--- src/rtl/data_memory_responder.sv ---
// rtl/data_memory_responder.sv - multi-cycle data-memory responder for the MEM-stage load/store port
// Accepts one request at a time, waits WAIT_CYCLES, performs the access and pulses a response.
module data_memory_responder #(
   parameter int DATA_WIDTH  = 32,
   parameter int ADDR_WIDTH  = 3,
   parameter int WAIT_CYCLES = 2
) (
   input  logic                  clk,
   input  logic                  reset,
   input  logic                  reqValid,
   input  logic                  reqWrite,
   input  logic [31:0]           reqAddr,
   input  logic [DATA_WIDTH-1:0] reqWriteData,
   output logic                  reqReady,
   output logic                  respValid,
   output logic [DATA_WIDTH-1:0] respReadData,
   output logic                  respError,
   output logic                  busy
);

   localparam int DEPTH = 2 ** ADDR_WIDTH;
   localparam int CW    = (WAIT_CYCLES < 2) ? 1 : $clog2(WAIT_CYCLES + 1);

   typedef enum logic [1:0] {
      S_IDLE,
      S_WAIT,
      S_RESPOND
   } state_t;

   state_t                  state_q, state_d;
   logic [CW-1:0]           cnt_q, cnt_d;
   logic [31:0]             addr_q;
   logic                    wr_q;
   logic [DATA_WIDTH-1:0]   wdata_q;
   logic [DATA_WIDTH-1:0]   mem_q [DEPTH];
   logic [DATA_WIDTH-1:0]   rdata_q;
   logic                    err_q;

   logic                    cap_en;
   logic                    access_en;
   logic [31:0]             acc_addr;
   logic                    acc_wr;
   logic [DATA_WIDTH-1:0]   acc_data;
   logic                    acc_in_range;
   logic [ADDR_WIDTH-1:0]   acc_idx;

   always_comb begin
      state_d   = state_q;
      cnt_d     = cnt_q;
      cap_en    = 1'b0;
      access_en = 1'b0;
      case (state_q)
         S_IDLE: begin
            if (reqValid) begin
               cap_en = 1'b1;
               cnt_d  = CW'(WAIT_CYCLES);
               if (WAIT_CYCLES == 0) begin
                  state_d   = S_RESPOND;
                  access_en = 1'b1;
               end else begin
                  state_d = S_WAIT;
               end
            end
         end
         S_WAIT: begin
            cnt_d = cnt_q - CW'(1);
            if (cnt_q == CW'(1)) begin
               state_d   = S_RESPOND;
               access_en = 1'b1;
            end
         end
         S_RESPOND: state_d = S_IDLE;
         default:   state_d = S_IDLE;
      endcase
   end

   // With zero wait the access happens on the acceptance edge, so it must use the live request.
   always_comb begin
      acc_addr = addr_q;
      acc_wr   = wr_q;
      acc_data = wdata_q;
      if (state_q == S_IDLE) begin
         acc_addr = reqAddr;
         acc_wr   = reqWrite;
         acc_data = reqWriteData;
      end
   end

   assign acc_in_range = (acc_addr[31:ADDR_WIDTH] == '0);
   assign acc_idx      = acc_addr[ADDR_WIDTH-1:0];

   always_ff @(posedge clk) begin
      if (reset) begin
         state_q <= S_IDLE;
         cnt_q   <= '0;
         addr_q  <= '0;
         wr_q    <= 1'b0;
         wdata_q <= '0;
         rdata_q <= '0;
         err_q   <= 1'b0;
         for (int i = 0; i < DEPTH; i++) begin
            mem_q[i] <= DATA_WIDTH'(i);
         end
      end else begin
         state_q <= state_d;
         cnt_q   <= cnt_d;
         if (cap_en) begin
            addr_q  <= reqAddr;
            wr_q    <= reqWrite;
            wdata_q <= reqWriteData;
         end
         if (access_en) begin
            err_q <= !acc_in_range;
            if (!acc_in_range) begin
               rdata_q <= '0;
            end else if (acc_wr) begin
               mem_q[acc_idx] <= acc_data;
               rdata_q        <= '0;
            end else begin
               rdata_q <= mem_q[acc_idx];
            end
         end
      end
   end

   assign reqReady     = (state_q == S_IDLE);
   assign busy         = !reqReady;
   assign respValid    = (state_q == S_RESPOND);
   assign respReadData = rdata_q;
   assign respError    = err_q;

endmodule

--- config.mk ---
export PLATFORM = ihp-sg13g2
export DESIGN_NAME = data_memory_responder
export DESIGN_NICKNAME = d
export VERILOG_FILES = /design/src/rtl/data_memory_responder.sv
export SDC_FILE = /design/constraint.sdc
export NUM_CORES = 1
export LEC_CHECK = 0
export ABC_AREA = 1
export BUFFER_PORTS_ARGS = -buffer_cell sg13g2_buf_4
export CAP_MARGIN = 20
export CORE_UTILIZATION = 35
export CTS_CLUSTER_DIAMETER = 30
export DETAILED_ROUTE_END_ITERATION = 16
export GPL_TIMING_DRIVEN = 0
export PLACE_DENSITY_LB_ADDON = 0.08
export SYNTH_ARGS = -nofsm -noshare
export SYNTH_HDL_FRONTEND = slang
export SYNTH_SLANG_ARGS = --single-unit
--- constraint.sdc ---
create_clock -name clk -period 2 [get_ports clk]
set_input_delay 0.5 -clock clk [delete_from_list [all_inputs] [get_ports clk]]
set_output_delay 0.5 -clock clk [all_outputs]
set_load 0.05 [all_outputs]
==> metrics.md, run 1 <==
| Metric | Value |
|---|---|
| Tmin final | `1920 ps` |
| Seq/Total Area, Yosys | `51.9%` |
| Initial antenna violation count | `1` |
| Crit-path slowest cell | `buf_2` |
| Period utilisation layout | `96.0%` |
| Crit-path leading delay family | `buffers and inverters` |
| Vias | `17.7k` |
| Maximum VDD drop | `10.4 mV` |
| DR WL/cell | `34.5 um` |
| Final setup TNS | `0 ps` |
| Slew Limit Fails | `0` |
| Gp weighted congestion | `0.472` |
| Fmax | `0.521 GHz` |
| Wl on Metal2 | `54.2 mm` |
| Global route total overflow | `0` |
| Die area | `119,000 sq um` |
| Pin count of the biggest net entering global routing | `17` |
| Worst path bufs/invs | `10` |
| Setup-failing EPs final | `0` |
| PwrDens | `592 nW/um^2` |
| Diode count | `0` |
| DIE WIDTH | `346 um` |
| NumNets Final | `3,171` |
| Min-Delay Endpoint | `addr_q[13]$_SDFFE_PP0P_` |
| Max Cap Violations | `0` |
| H-tree levels | `5` |
| R2R Path Start | `state_q[0]$_SDFFE_PP0P_` |
| Synth Register Bits | `358` |
| Fin. Hold Viols | `0` |
| Worst min-delay path category | `reg2reg` |
| Worst slew margin | `82.1%` |
| Clk Latency, worst-skew pair | `400 ps` |
| Final instance area | `49,300 sq um` |
| Avg Inst Size Synth | `14.7 sq um` |
| Cell taking the most area after synthesis | `dfrbpq_1` |
| Iter 0 DRT Violations | `1,064` |
| Synthesized instance count | `2,290` |
| Top sig layer | `Metal5` |
| Slew @ Worst Pin | `449 ps` |
| R2r setup slk | `100 ps` |
| Die height | `346 um` |
| R2r endpoint | `mem_q[3][28]$_SDFFCE_PN0P_` |
| Global-route wire length before repair | `153 mm` |
| IO Count | `104` |
| CTS Sinks | `358` |
| Antenna-violating nets left | `0` |
| Worst Setup Start Kind | `input pin` |
| Tap Count | `0` |
| Placed cells | `2,894` |
| Layout area overhead | `46.0%` |
| Area post-placement | `38,900 sq um` |
| LEAKAGE | `3260 nW` |
| Crit path required time | `2270 ps` |
| Failing checks | `max-fanout violations` |
| Area contributors post-synth | `dfrbpq_1, nand2_1, o21ai_1, nand3_1, inv_1` |
| Top FF cell, synth | `dfrbpq_1` |
| IO Port Bufs | `103` |
| Number of global-route vias before repair | `17.7k` |
| Overall Power | `29.2 mW` |
| Hold depth | `2` |
| CTS tree | `built` |
| Metal4 routed WL | `5.02 mm` |
| Synthesized area | `33,800 sq um` |
| CTS Root Cell | `buf_16` |
| Initial DRT Pass Iterations | `5` |
| Clock Path Buffers | `4` |
| Most common cell in the netlist | `nand2_1` |
| Post-CTS Hold Fix Bufs | `0` |
| Final Non-Filler Cells | `3,180` |
| Top cells by count, synth | `nand2_1, dfrbpq_1, o21ai_1` |
| Vias per cell | `5.58` |
| Total Routing Usage GR | `12.0%` |
| Starting Density | `35.6%` |
| Ratio of cells with drive above 1 in the final layout | `20.7%` |
| Clk_skew | `19.7 ps` |
| Yosys warning count | `1` |
| Core region area | `94,900 sq um` |
| Peak fanout along the critical path | `8` |
| Drc violations | `0` |
| Yosys cell types | `25` |
| Final WL | `110 mm` |
| CP max stage delay | `200 ps` |
| Cts bufs inserted | `178` |
| Reg2Reg Depth | `17` |
| Most frequent cell on the critical path | `buf_2` |
| DP Wirelength | `82.3 mm` |
| Critical Path, Cell by Cell | `buf_4 > buf_2 > buf_2 > inv_2 > buf_2 > buf_4 > buf_2 > buf_2 > buf_1 > buf_2 > o21ai_1 > a21oi_1` |
| Outcome | `finished, violations left` |
| Pins over their fanout limit | `1` |
| Top cell type's share of synthesized area | `51.9%` |
| Critical Path AT | `2190 ps` |
| Clock transition at path regs | `20 ps` |
| Num rows | `81` |
| Setup CP Type | `in2reg` |
| Hold Startpoint | `addr_q[13]$_SDFFE_PP0P_` |
| Metal3 wire length | `50.3 mm` |
| CP endpoint kind | `flip-flop` |
-- worst reg2reg max path, delay by kind of cell (launching register included) --
kind / cells / stage delay [ps]
simple gates: 6 / 530
buf+inv: 10 / 990
compound gates: 1 / 80
flops: 1 / 180
-- power by group --
group          switching, mW  internal (mW)
combinational           1.19          0.582
clock                   4.26           13.3
sequential            0.0209           9.82
total                   5.48           23.7
-- how the worst max path moves through the flow --
| stage | startpoint | endpoint | slack (ps) | cells after the start |
|---|---|---|---|---|
| after floorplan | reqAddr[1] | mem_q[1][10]$_SDFFCE_PN0P_ | 450 | 9 |
| after global placement | reqAddr[2] | mem_q[5][7]$_SDFFCE_PN0P_ | -190 | 11 |
| after detailed placement | state_q[1]$_SDFFE_PP0P_ | respReadData[9]$_SDFFE_PP0P_ | -940 | 19 |
| after CTS | state_q[1]$_SDFFE_PP0P_ | mem_q[3][28]$_SDFFCE_PN0P_ | 0.3 | 16 |
| after global routing | state_q[1]$_SDFFE_PP0P_ | respReadData[9]$_SDFFE_PP0P_ | -10 | 18 |
| final | reset | addr_q[27]$_SDFFE_PP0P_ | 80 | 12 |
-- flip-flops by register name (all words and copies together) (netlist names) --
name,count
addr_q,32
cnt_q,2
mem_q,256
respError,1
respReadData,32
state_q,2
wdata_q,32
wr_q,1
-- cells in the final DEF (no fill, tap or decap), drive strengths merged --
cell      n
nand2b    2
o21ai   309
nor3     15
tiehi   358
nor2b     2
nand3   271
nor4      2
a21oi   104
dfrbpq  358
buf     659
nand2   586
inv     367
nand4     7
nor2    138
and2      1
nand3b    1
-- final cells by class --
class                   count  area [sq um]
clock buffers             185          8260
repair buffers            277          3990
tie cells                 358          2600
inverters                 295          1650
fillers                  5437         45700
clock inverters            72           445
flip-flops and latches    358         17500
multi-input cells        1438         12000
plain buffers             197          2830
-- cells by family after synthesis --
kind of cell / share of synthesized area [%]
DFF: 51.9
buffers and inverters: 12.7
other: 0.0215
and+or+nand+nor: 24.2
AOI/OAI and AO/OA: 11.1
-- through the flow --
step | hold WS (ps) | worst slack (ps) | utilization [%]
6_report | 283 | 80.3 | 51.9
3_3_place_gp | 276 | -187 | 39.9
2_1_floorplan | 266 | 453 | -
4_1_cts | 228 | 0.296 | 51.2
3_5_place_dp | 282 | -937 | 41.0
5_1_grt | 233 | -14.2 | 51.9
-- layer usage --
layer	up-vias	track usage, %
Metal1	8919	-
Metal2	8278	28.0
Metal3	516	20.1
Metal4	20	0.686
Metal5	-	0.0260
-- repair_timing --
item | 4_1_cts | 5_1_grt
resized for setup | 211 | 89
pin swaps | 7 | 9
cloned | 0 | 0
setup endpoints to repair | 323 | 247
setup buffers | 12 | 18
Power figures use the tool's default switching activity.
==> run 2: changes to the inputs <==
--- a/config.mk
+++ b/config.mk
@@ -5,7 +5,6 @@
 export SDC_FILE = /design/constraint.sdc
 export NUM_CORES = 1
 export LEC_CHECK = 0
-export ABC_AREA = 1
 export BUFFER_PORTS_ARGS = -buffer_cell sg13g2_buf_4
 export CAP_MARGIN = 20
 export CORE_UTILIZATION = 35
==> run 2 against run 1 <==
Effect of this change: the run still ends with max-fanout violations unresolved; core utilization is 0.85 points higher; design area down 3.5%; non-clock buffer count down 11; worst setup slack gained 4.7 ps; routed wire length is 2.5% lower; via count decreased by 8.0%; clock-buffer cell count is 1 higher; total power fell by 1.5%; combinational power decreased by 16%; global-route usage rose by 0.16 points; largest cell class unchanged.
==> metrics.md, run 2 <==
| Metric | Value |
|---|---|
| Drc violations | `0 (unchanged)` |
| IO Count | `104 (unchanged)` |
| FF+latch area | `17,500 sq um (about the same)` |
| Clock Path Buffers | `4 (unchanged)` |
| CP endpoint kind | `flip-flop` |
| Hold Slack | `275 ps (-7.19 ps)` |
| Ratio of cells with drive above 1 in the final layout | `21.3% (+0.62 points)` |
| Final Non-Filler Cells | `2,628 (-17%)` |
| Most frequent cells in the layout | `tiehi, dfrbpq_1, o21ai_1` |
| Gp weighted congestion | `0.520 (+10%)` |
| Peak fanout along the critical path | `8 (unchanged)` |
| Pins over their fanout limit | `1 (unchanged)` |
| Layout area overhead | `48.7%` |
| Most common cell in the netlist | `dfrbpq_1` |
| Max Cap Violations | `0 (unchanged)` |
| Most flop-heavy register | `mem_q` |
| Top cell type's share of synthesized area | `54.8% (+2.9 points)` |
| Hold Startpoint | `reqAddr[6]` |
| CP max stage delay | `250 ps (+50 ps)` |
| Critical Path, Cell by Cell | `buf_4 > nor4_1 > and3_1 > a22oi_1 > buf_4 > buf_1 > buf_1 > or4_1 > buf_4 > buf_8 > buf_4 > buf_2 > o21ai_1` |
| Failing checks | `max-fanout violations` |
| Vias per cell | `6.21 (+11%)` |
| Slew Limit Fails | `0 (unchanged)` |
| Top cells by count, synth | `dfrbpq_1, o21ai_1, nand3b_1` |
| Number of global-route vias before repair | `16.5k (-6.6%)` |
| Multi-input gate area | `12,600 sq um (+5.0%)` |
| Clock transition at path regs | `20 ps (about the same)` |
| Seq/Total Area, Yosys | `54.8% (+2.9 points)` |
| Initial antenna violation count | `0 (-1)` |
| Num rows | `79 (-2.5%)` |
| Setup-failing EPs final | `0 (unchanged)` |
| Outcome | `finished, violations left` |
| Final WL | `107 mm (-2.5%)` |
| Fin. Hold Viols | `0 (unchanged)` |
| Diode count | `0 (unchanged)` |
| R2r setup slk | `90 ps (about the same)` |
| LEAKAGE | `3080 nW (-5.7%)` |
| Critical Path AT | `2150 ps (-40 ps)` |
| Setup CP Type | `in2reg` |
| Placed cells | `2,351 (-19%)` |
| DIE WIDTH | `337 um (-2.4%)` |
| Cts bufs inserted | `170 (-4.5%)` |
| Initial DRT Pass Iterations | `5 (unchanged)` |
| Fmax | `0.522 GHz (+0.25%)` |
| CTS tree | `built` |
| Total Routing Usage GR | `12.2% (+0.16 points)` |
| Yosys cell types | `34 (+36%)` |
| Pin count of the biggest net entering global routing | `17 (unchanged)` |
| PwrDens | `604 nW/um^2 (+2.0%)` |
| DP Wirelength | `81.0 mm (-1.5%)` |
| H-tree levels | `5 (unchanged)` |
| Top FF cell, synth | `dfrbpq_1` |
| Tap Count | `0 (unchanged)` |
| Global-route wire length before repair | `147 mm (-3.4%)` |
| Avg Inst Size Synth | `18.4 sq um (+25%)` |
| IO Port Bufs | `101 (-1.9%)` |
| Hold depth | `3 (+1)` |
| Crit-path slowest cell | `nor4_1` |
| Clk Latency, worst-skew pair | `400 ps (about the same)` |
| Worst slew margin | `75.8% (-6.3 points)` |
| Cell taking the most area after synthesis | `dfrbpq_1` |
| Finished Core Util | `52.7% (+0.85 points)` |
| Min-Delay Endpoint | `addr_q[6]$_SDFFE_PP0P_` |
| Fill cells | `4,923 (-9.5%)` |
| Yosys warning count | `1 (unchanged)` |
| Core region area | `90,200 sq um (-5.0%)` |
| Starting Density | `35.5% (-0.087 points)` |
| RSZ-0062 raised after global routing | `yes` |
| R2R Path Start | `state_q[0]$_SDFFE_PP0P_` |
| Worst Setup Start Kind | `input pin` |
| DR WL/cell | `40.7 um (+18%)` |
| Max reg flops | `256 (unchanged)` |
| Synthesized area | `32,000 sq um (-5.3%)` |
| Most common cell after layout, fill and taps aside | `tiehi` |
| Crit path required time | `2240 ps (-30 ps)` |
| Worst min-delay path category | `in2reg` |
| R2r endpoint | `mem_q[0][29]$_SDFFCE_PN0P_` |
| Die area | `114,000 sq um (-4.7%)` |
| NumNets Final | `2,622 (-17%)` |
| Iter 0 DRT Violations | `1,039 (-2.3%)` |
| Synthesized instance count | `1,735 (-24%)` |
| Antenna-violating nets left | `0 (unchanged)` |
| Reg2Reg Depth | `15 (-2)` |
| Maximum VDD drop | `16.5 mV (+58%)` |
| Area contributors post-synth | `dfrbpq_1, nand3b_1, o21ai_1, nand2_1, a21oi_1` |
| Most frequent cell on the critical path | `buf_4` |
| Clk_skew | `19.4 ps (-0.255 ps)` |
| Slew @ Worst Pin | `606 ps (+157 ps)` |
| CTS Sinks | `358 (unchanged)` |
| CTS Root Cell | `buf_16` |
| Overall Power | `28.7 mW (-1.5%)` |
| Die height | `337 um (-2.4%)` |
| Global route total overflow | `0 (unchanged)` |
| Synth Register Bits | `358 (unchanged)` |
| Vias | `16.3k (-8.0%)` |
| Period utilisation layout | `95.7% (-0.24 points)` |
| Tmin final | `1910 ps (-4.74 ps)` |
==> run 2: critical path: cells and delay by family <==
family | cells | cell delay (ps)
AO/OA/AOI/OAI | 2 | 230
buffers and inverters | 8 | 770
AND/OR/NAND/NOR | 3 | 640
==> run 2: cell type report <==
type	count	share of cell area (%)
Sequential cell	358	36.9
Tie cell	358	5.46
Multi-Input combinational cell	1192	26.4
Buffer	166	4.46
Clock buffer	186	17.3
Clock inverter	60	0.790
Inverter	11	0.153
Timing Repair Buffer	297	8.50
==> run 2: worst max path at each step <==
stage	from	endpoint	cells past startpoint
2_1_floorplan	reqAddr[23]	mem_q[1][23]$_SDFFCE_PN0P_	9
6_report	reqAddr[23]	mem_q[0][25]$_SDFFCE_PN0P_	13
4_1_cts	state_q[0]$_SDFFE_PP0P_	mem_q[1][4]$_SDFFCE_PN0P_	16
5_1_grt	state_q[0]$_SDFFE_PP0P_	mem_q[5][2]$_SDFFCE_PN1P_	14
3_3_place_gp	reqAddr[0]	respReadData[5]$_SDFFE_PP0P_	9
3_5_place_dp	reqAddr[0]	respReadData[5]$_SDFFE_PP0P_	12
==> run 2: per-layer routing <==
metal | wire [um] | share of wire (%) | track usage [%]
Metal5 | 53 | 0.050 | 0
Metal4 | 5920 | 5.5 | 0.850
Metal3 | 48200 | 45 | 20.2
Metal2 | 52800 | 49 | 28.5
==> run 2: report_power, final <==
part	switching (mW)	internal, mW	total, mW
sequential	0.0307	9.78	9.81
combinational	0.935	0.559	1.49
clock	4.17	13.3	17.4
total	5.14	23.6	28.7
==> run 2: cells by family (layout without fill, tap and decap cells) <==
group / count (synthesis) / count (layout) / share of synthesized area [%]
compound gates: 513 / 513 / 15.6
mux: 57 / 57 / 3.24
simple gates: 622 / 622 / 19.9
buf+inv: 184 / 720 / 6.35
flops: 358 / 358 / 54.8
other cells: 1 / 358 / 0.0227
==> run 2: repair_timing <==
item / CTS / global route
setup buffers: 7 / 31
hold buffers: 0 / 0
gates resized for setup: 214 / 65
pin swaps: 7 / 12
endpoints found under the hold margin: 0 / 0
setup endpoints to repair: 329 / 271
==> run 2: metrics by stage <==
| stage | area, sq um | TNS (ps) | worst slack, ps |
|---|---|---|---|
| 6_report | 47600 | 0 | 85.0 |
| 5_1_grt | 47600 | -605 | -50.3 |
| 4_1_cts | 46800 | 0 | 0.619 |
| 3_5_place_dp | 37200 | -167120 | -1090 |
| 3_3_place_gp | 36000 | -17180 | -363 |
| 2_1_floorplan | 34600 | 0 | 374 |
==> run 3: changes to the inputs <==
--- a/config.mk
+++ b/config.mk
@@ -7,6 +7,9 @@
 export LEC_CHECK = 0
 export BUFFER_PORTS_ARGS = -buffer_cell sg13g2_buf_4
 export CAP_MARGIN = 20
+export CELL_PAD_IN_SITES_DETAIL_PLACEMENT = 0
+export CELL_PAD_IN_SITES_GLOBAL_PLACEMENT = 1
+export CORE_MARGIN = 18
 export CORE_UTILIZATION = 35
 export CTS_CLUSTER_DIAMETER = 30
 export DETAILED_ROUTE_END_ITERATION = 16
==> run 3 against run 2 <==
Effect of this change: the flow still finishes with violations (max-fanout violations); worst setup slack worse by 19 ps; sequential share of layout area is 0.24 points higher; flip-flop and latch count stayed put; global-route usage is 0.28 points higher; combinational power hardly changed; critical path type is now reg2reg; critical endpoint is now mem_q[6][28]$_SDFFCE_PN0P_; highest routed layer unchanged.
==> metrics.md, run 3 (synthesis gave the netlist of run 2 again) <==
| Metric | Value |
|---|---|
| RSZ-0062 raised after global routing | `yes` |
| Starting Density | `35.5% (unchanged)` |
| Layout area overhead | `47.8%` |
| Drc violations | `0 (unchanged)` |
| LEAKAGE | `3080 nW (+0.13%)` |
| Peak fanout along the critical path | `8 (unchanged)` |
| CP endpoint kind | `flip-flop` |
| Maximum VDD drop | `13.0 mV (-21%)` |
| Die area | `114,000 sq um (+0.59%)` |
| Max reg flops | `256 (unchanged)` |
| Clk_skew | `24.8 ps (+5.44 ps)` |
| Outcome | `finished, violations left` |
| Tap Count | `0 (unchanged)` |
| Worst path bufs/invs | `8 (unchanged)` |
| Antenna-violating nets left | `0 (unchanged)` |
| Crit. path cell count | `14 (+1)` |
| Crit-path leading delay family | `buffers and inverters` |
| Pins over their fanout limit | `1 (unchanged)` |
| Total Routing Usage GR | `12.5% (+0.28 points)` |
| Slew @ Worst Pin | `613 ps (+6.52 ps)` |
| Post-CTS Hold Fix Bufs | `0 (unchanged)` |
| Final instance area | `47,300 sq um (-0.64%)` |
| Gp weighted congestion | `0.508 (-2.3%)` |
| Die height | `338 um (+0.30%)` |
| IO Count | `104 (unchanged)` |
| Iter 0 DRT Violations | `1,117 (+7.5%)` |
| Ratio of cells with drive above 1 in the final layout | `21.0% (-0.33 points)` |
| Pin count of the biggest net entering global routing | `17 (unchanged)` |
| CTS tree | `built` |
| PwrDens | `602 nW/um^2 (-0.45%)` |
| Fill cells | `5,000 (+1.6%)` |
| Core region area | `90,200 sq um (unchanged)` |
| DP Wirelength | `83.8 mm (+3.4%)` |
| DR WL/cell | `42.0 um (+3.1%)` |
| Period utilisation layout | `96.7% (+0.97 points)` |
| Area post-placement | `37,200 sq um (unchanged)` |
| Tmin final | `1930 ps (+19.3 ps)` |
| Clock transition at path regs | `20 ps (about the same)` |
| Critical Path AT | `2200 ps (+50 ps)` |
| FF+latch area | `17,500 sq um (unchanged)` |
| CTS Root Cell | `buf_16` |
| Most frequent cells in the layout | `tiehi, dfrbpq_1, o21ai_1` |
| Most flop-heavy register | `mem_q` |
| Slew Limit Fails | `0 (unchanged)` |
| Failing checks | `max-fanout violations` |
| Most frequent cell on the critical path | `buf_4` |
| Vias per cell | `6.29 (+1.3%)` |
| Fmax | `0.517 GHz (-1.0%)` |
| Cts bufs inserted | `176 (+3.5%)` |
| Reg2Reg Depth | `14 (-1)` |
| Crit-path slowest cell | `or2_2` |
| Finished Core Util | `52.4% (-0.34 points)` |
| Clock Path Buffers | `4 (unchanged)` |
| Initial DRT Pass Iterations | `5 (unchanged)` |
| Clk Latency, worst-skew pair | `410 ps (about the same)` |
| Number of global-route vias before repair | `16.6k (+0.12%)` |
| Num rows | `79 (unchanged)` |
| IO Port Bufs | `101 (unchanged)` |
| Crit path required time | `2260 ps (+20 ps)` |
| Final WL | `109 mm (+2.1%)` |
| Multi-input gate area | `12,500 sq um (-0.40%)` |
| Critical Path, Cell by Cell | `buf_8 > buf_8 > or2_2 > and2_1 > a22oi_1 > buf_4 > buf_4 > buf_4 > or4_1 > buf_4 > buf_4 > buf_2 > nand3b_1 > o21ai_1` |
| Diode count | `0 (unchanged)` |
| Vias | `16.4k (+0.29%)` |
| Overall Power | `28.4 mW (-1.1%)` |
| Most common cell after layout, fill and taps aside | `tiehi` |
| DIE WIDTH | `338 um (+0.30%)` |
| Worst slew margin | `75.6% (-0.26 points)` |
| Global-route wire length before repair | `150 mm (+1.7%)` |
| Global route total overflow | `0 (unchanged)` |
| Worst min-delay path category | `in2reg` |
| Final setup TNS | `0 ps (unchanged)` |
| H-tree levels | `5 (unchanged)` |
| Worst Setup Start Kind | `flip-flop` |
| NumNets Final | `2,605 (-0.65%)` |
| Setup CP Type | `reg2reg` |
| Initial antenna violation count | `0 (unchanged)` |
| Max Cap Violations | `0 (unchanged)` |
| CP max stage delay | `190 ps (-60 ps)` |
| CTS Sinks | `358 (unchanged)` |
| Hold depth | `3 (unchanged)` |
| Setup-failing EPs final | `0 (unchanged)` |
| Fin. Hold Viols | `0 (unchanged)` |
## run 3: final timing paths
path                                       from                       endpoint  slack, ps
setup / recovery        state_q[1]$_SDFFE_PP0P_     mem_q[6][28]$_SDFFCE_PN0P_         70
hold / removal                 reqWriteData[21]       wdata_q[21]$_SDFFE_PP0P_        270
setup reg to reg        state_q[1]$_SDFFE_PP0P_     mem_q[6][28]$_SDFFCE_PN0P_         70
hold reg to reg   respReadData[14]$_SDFFE_PP0P_  respReadData[14]$_SDFFE_PP0P_        280
## run 3: layout make-up
| cell class | count | area share, % |
|---|---|---|
| clock buffers | 179 | 17.1 |
| multi-input cells | 1192 | 26.5 |
| clock inverters | 65 | 0.826 |
| inverters | 11 | 0.154 |
| tie cells | 358 | 5.50 |
| plain buffers | 171 | 4.57 |
| repair buffers | 269 | 8.25 |
| flip-flops and latches | 358 | 37.1 |
## run 3: layer usage
layer | GRT usage, % | wire, um | part of all wire, % | vias up
Metal3 | 20.5 | 49100 | 45 | 551
Metal4 | 1.22 | 6160 | 5.6 | 12
Metal1 | - | - | - | 7889
Metal5 | 0.0450 | 260 | 0.24 | -
Metal2 | 29.1 | 53700 | 49 | 7911
## run 3: through the flow
| step | hold WS, ps | instances | setup slack, ps |
|---|---|---|---|
| floorplan | 272 | 2092 | 374 |
| global placement | 276 | 2193 | -413 |
| detailed placement | 280 | 2351 | -1220 |
| CTS | 225 | 2602 | 1.54 |
| global route | 177 | 2603 | -29.2 |
| finish | 272 | 2603 | 65.7 |
## run 3: repair_timing
item / in CTS / in global routing
gates resized for setup: 218 / 65
pin swaps: 10 / 6
endpoints found under the setup margin: 333 / 205
setup buffers: 9 / 1
## run 3: worst reg2reg max path, delay by kind of cell, from the launching register on
kind	cells	stage delay [ps]
AND/OR/NAND/NOR	4	510
AO/OA/AOI/OAI	2	180
buffers and inverters	8	940
flip-flops	1	180
## run 3: power breakdown
group / internal [mW] / total [mW] / switching (mW)
clock: 13.0 / 17.1 / 4.13
combinational: 0.541 / 1.48 / 0.939
sequential: 9.78 / 9.81 / 0.0276
total: 23.3 / 28.4 / 5.10
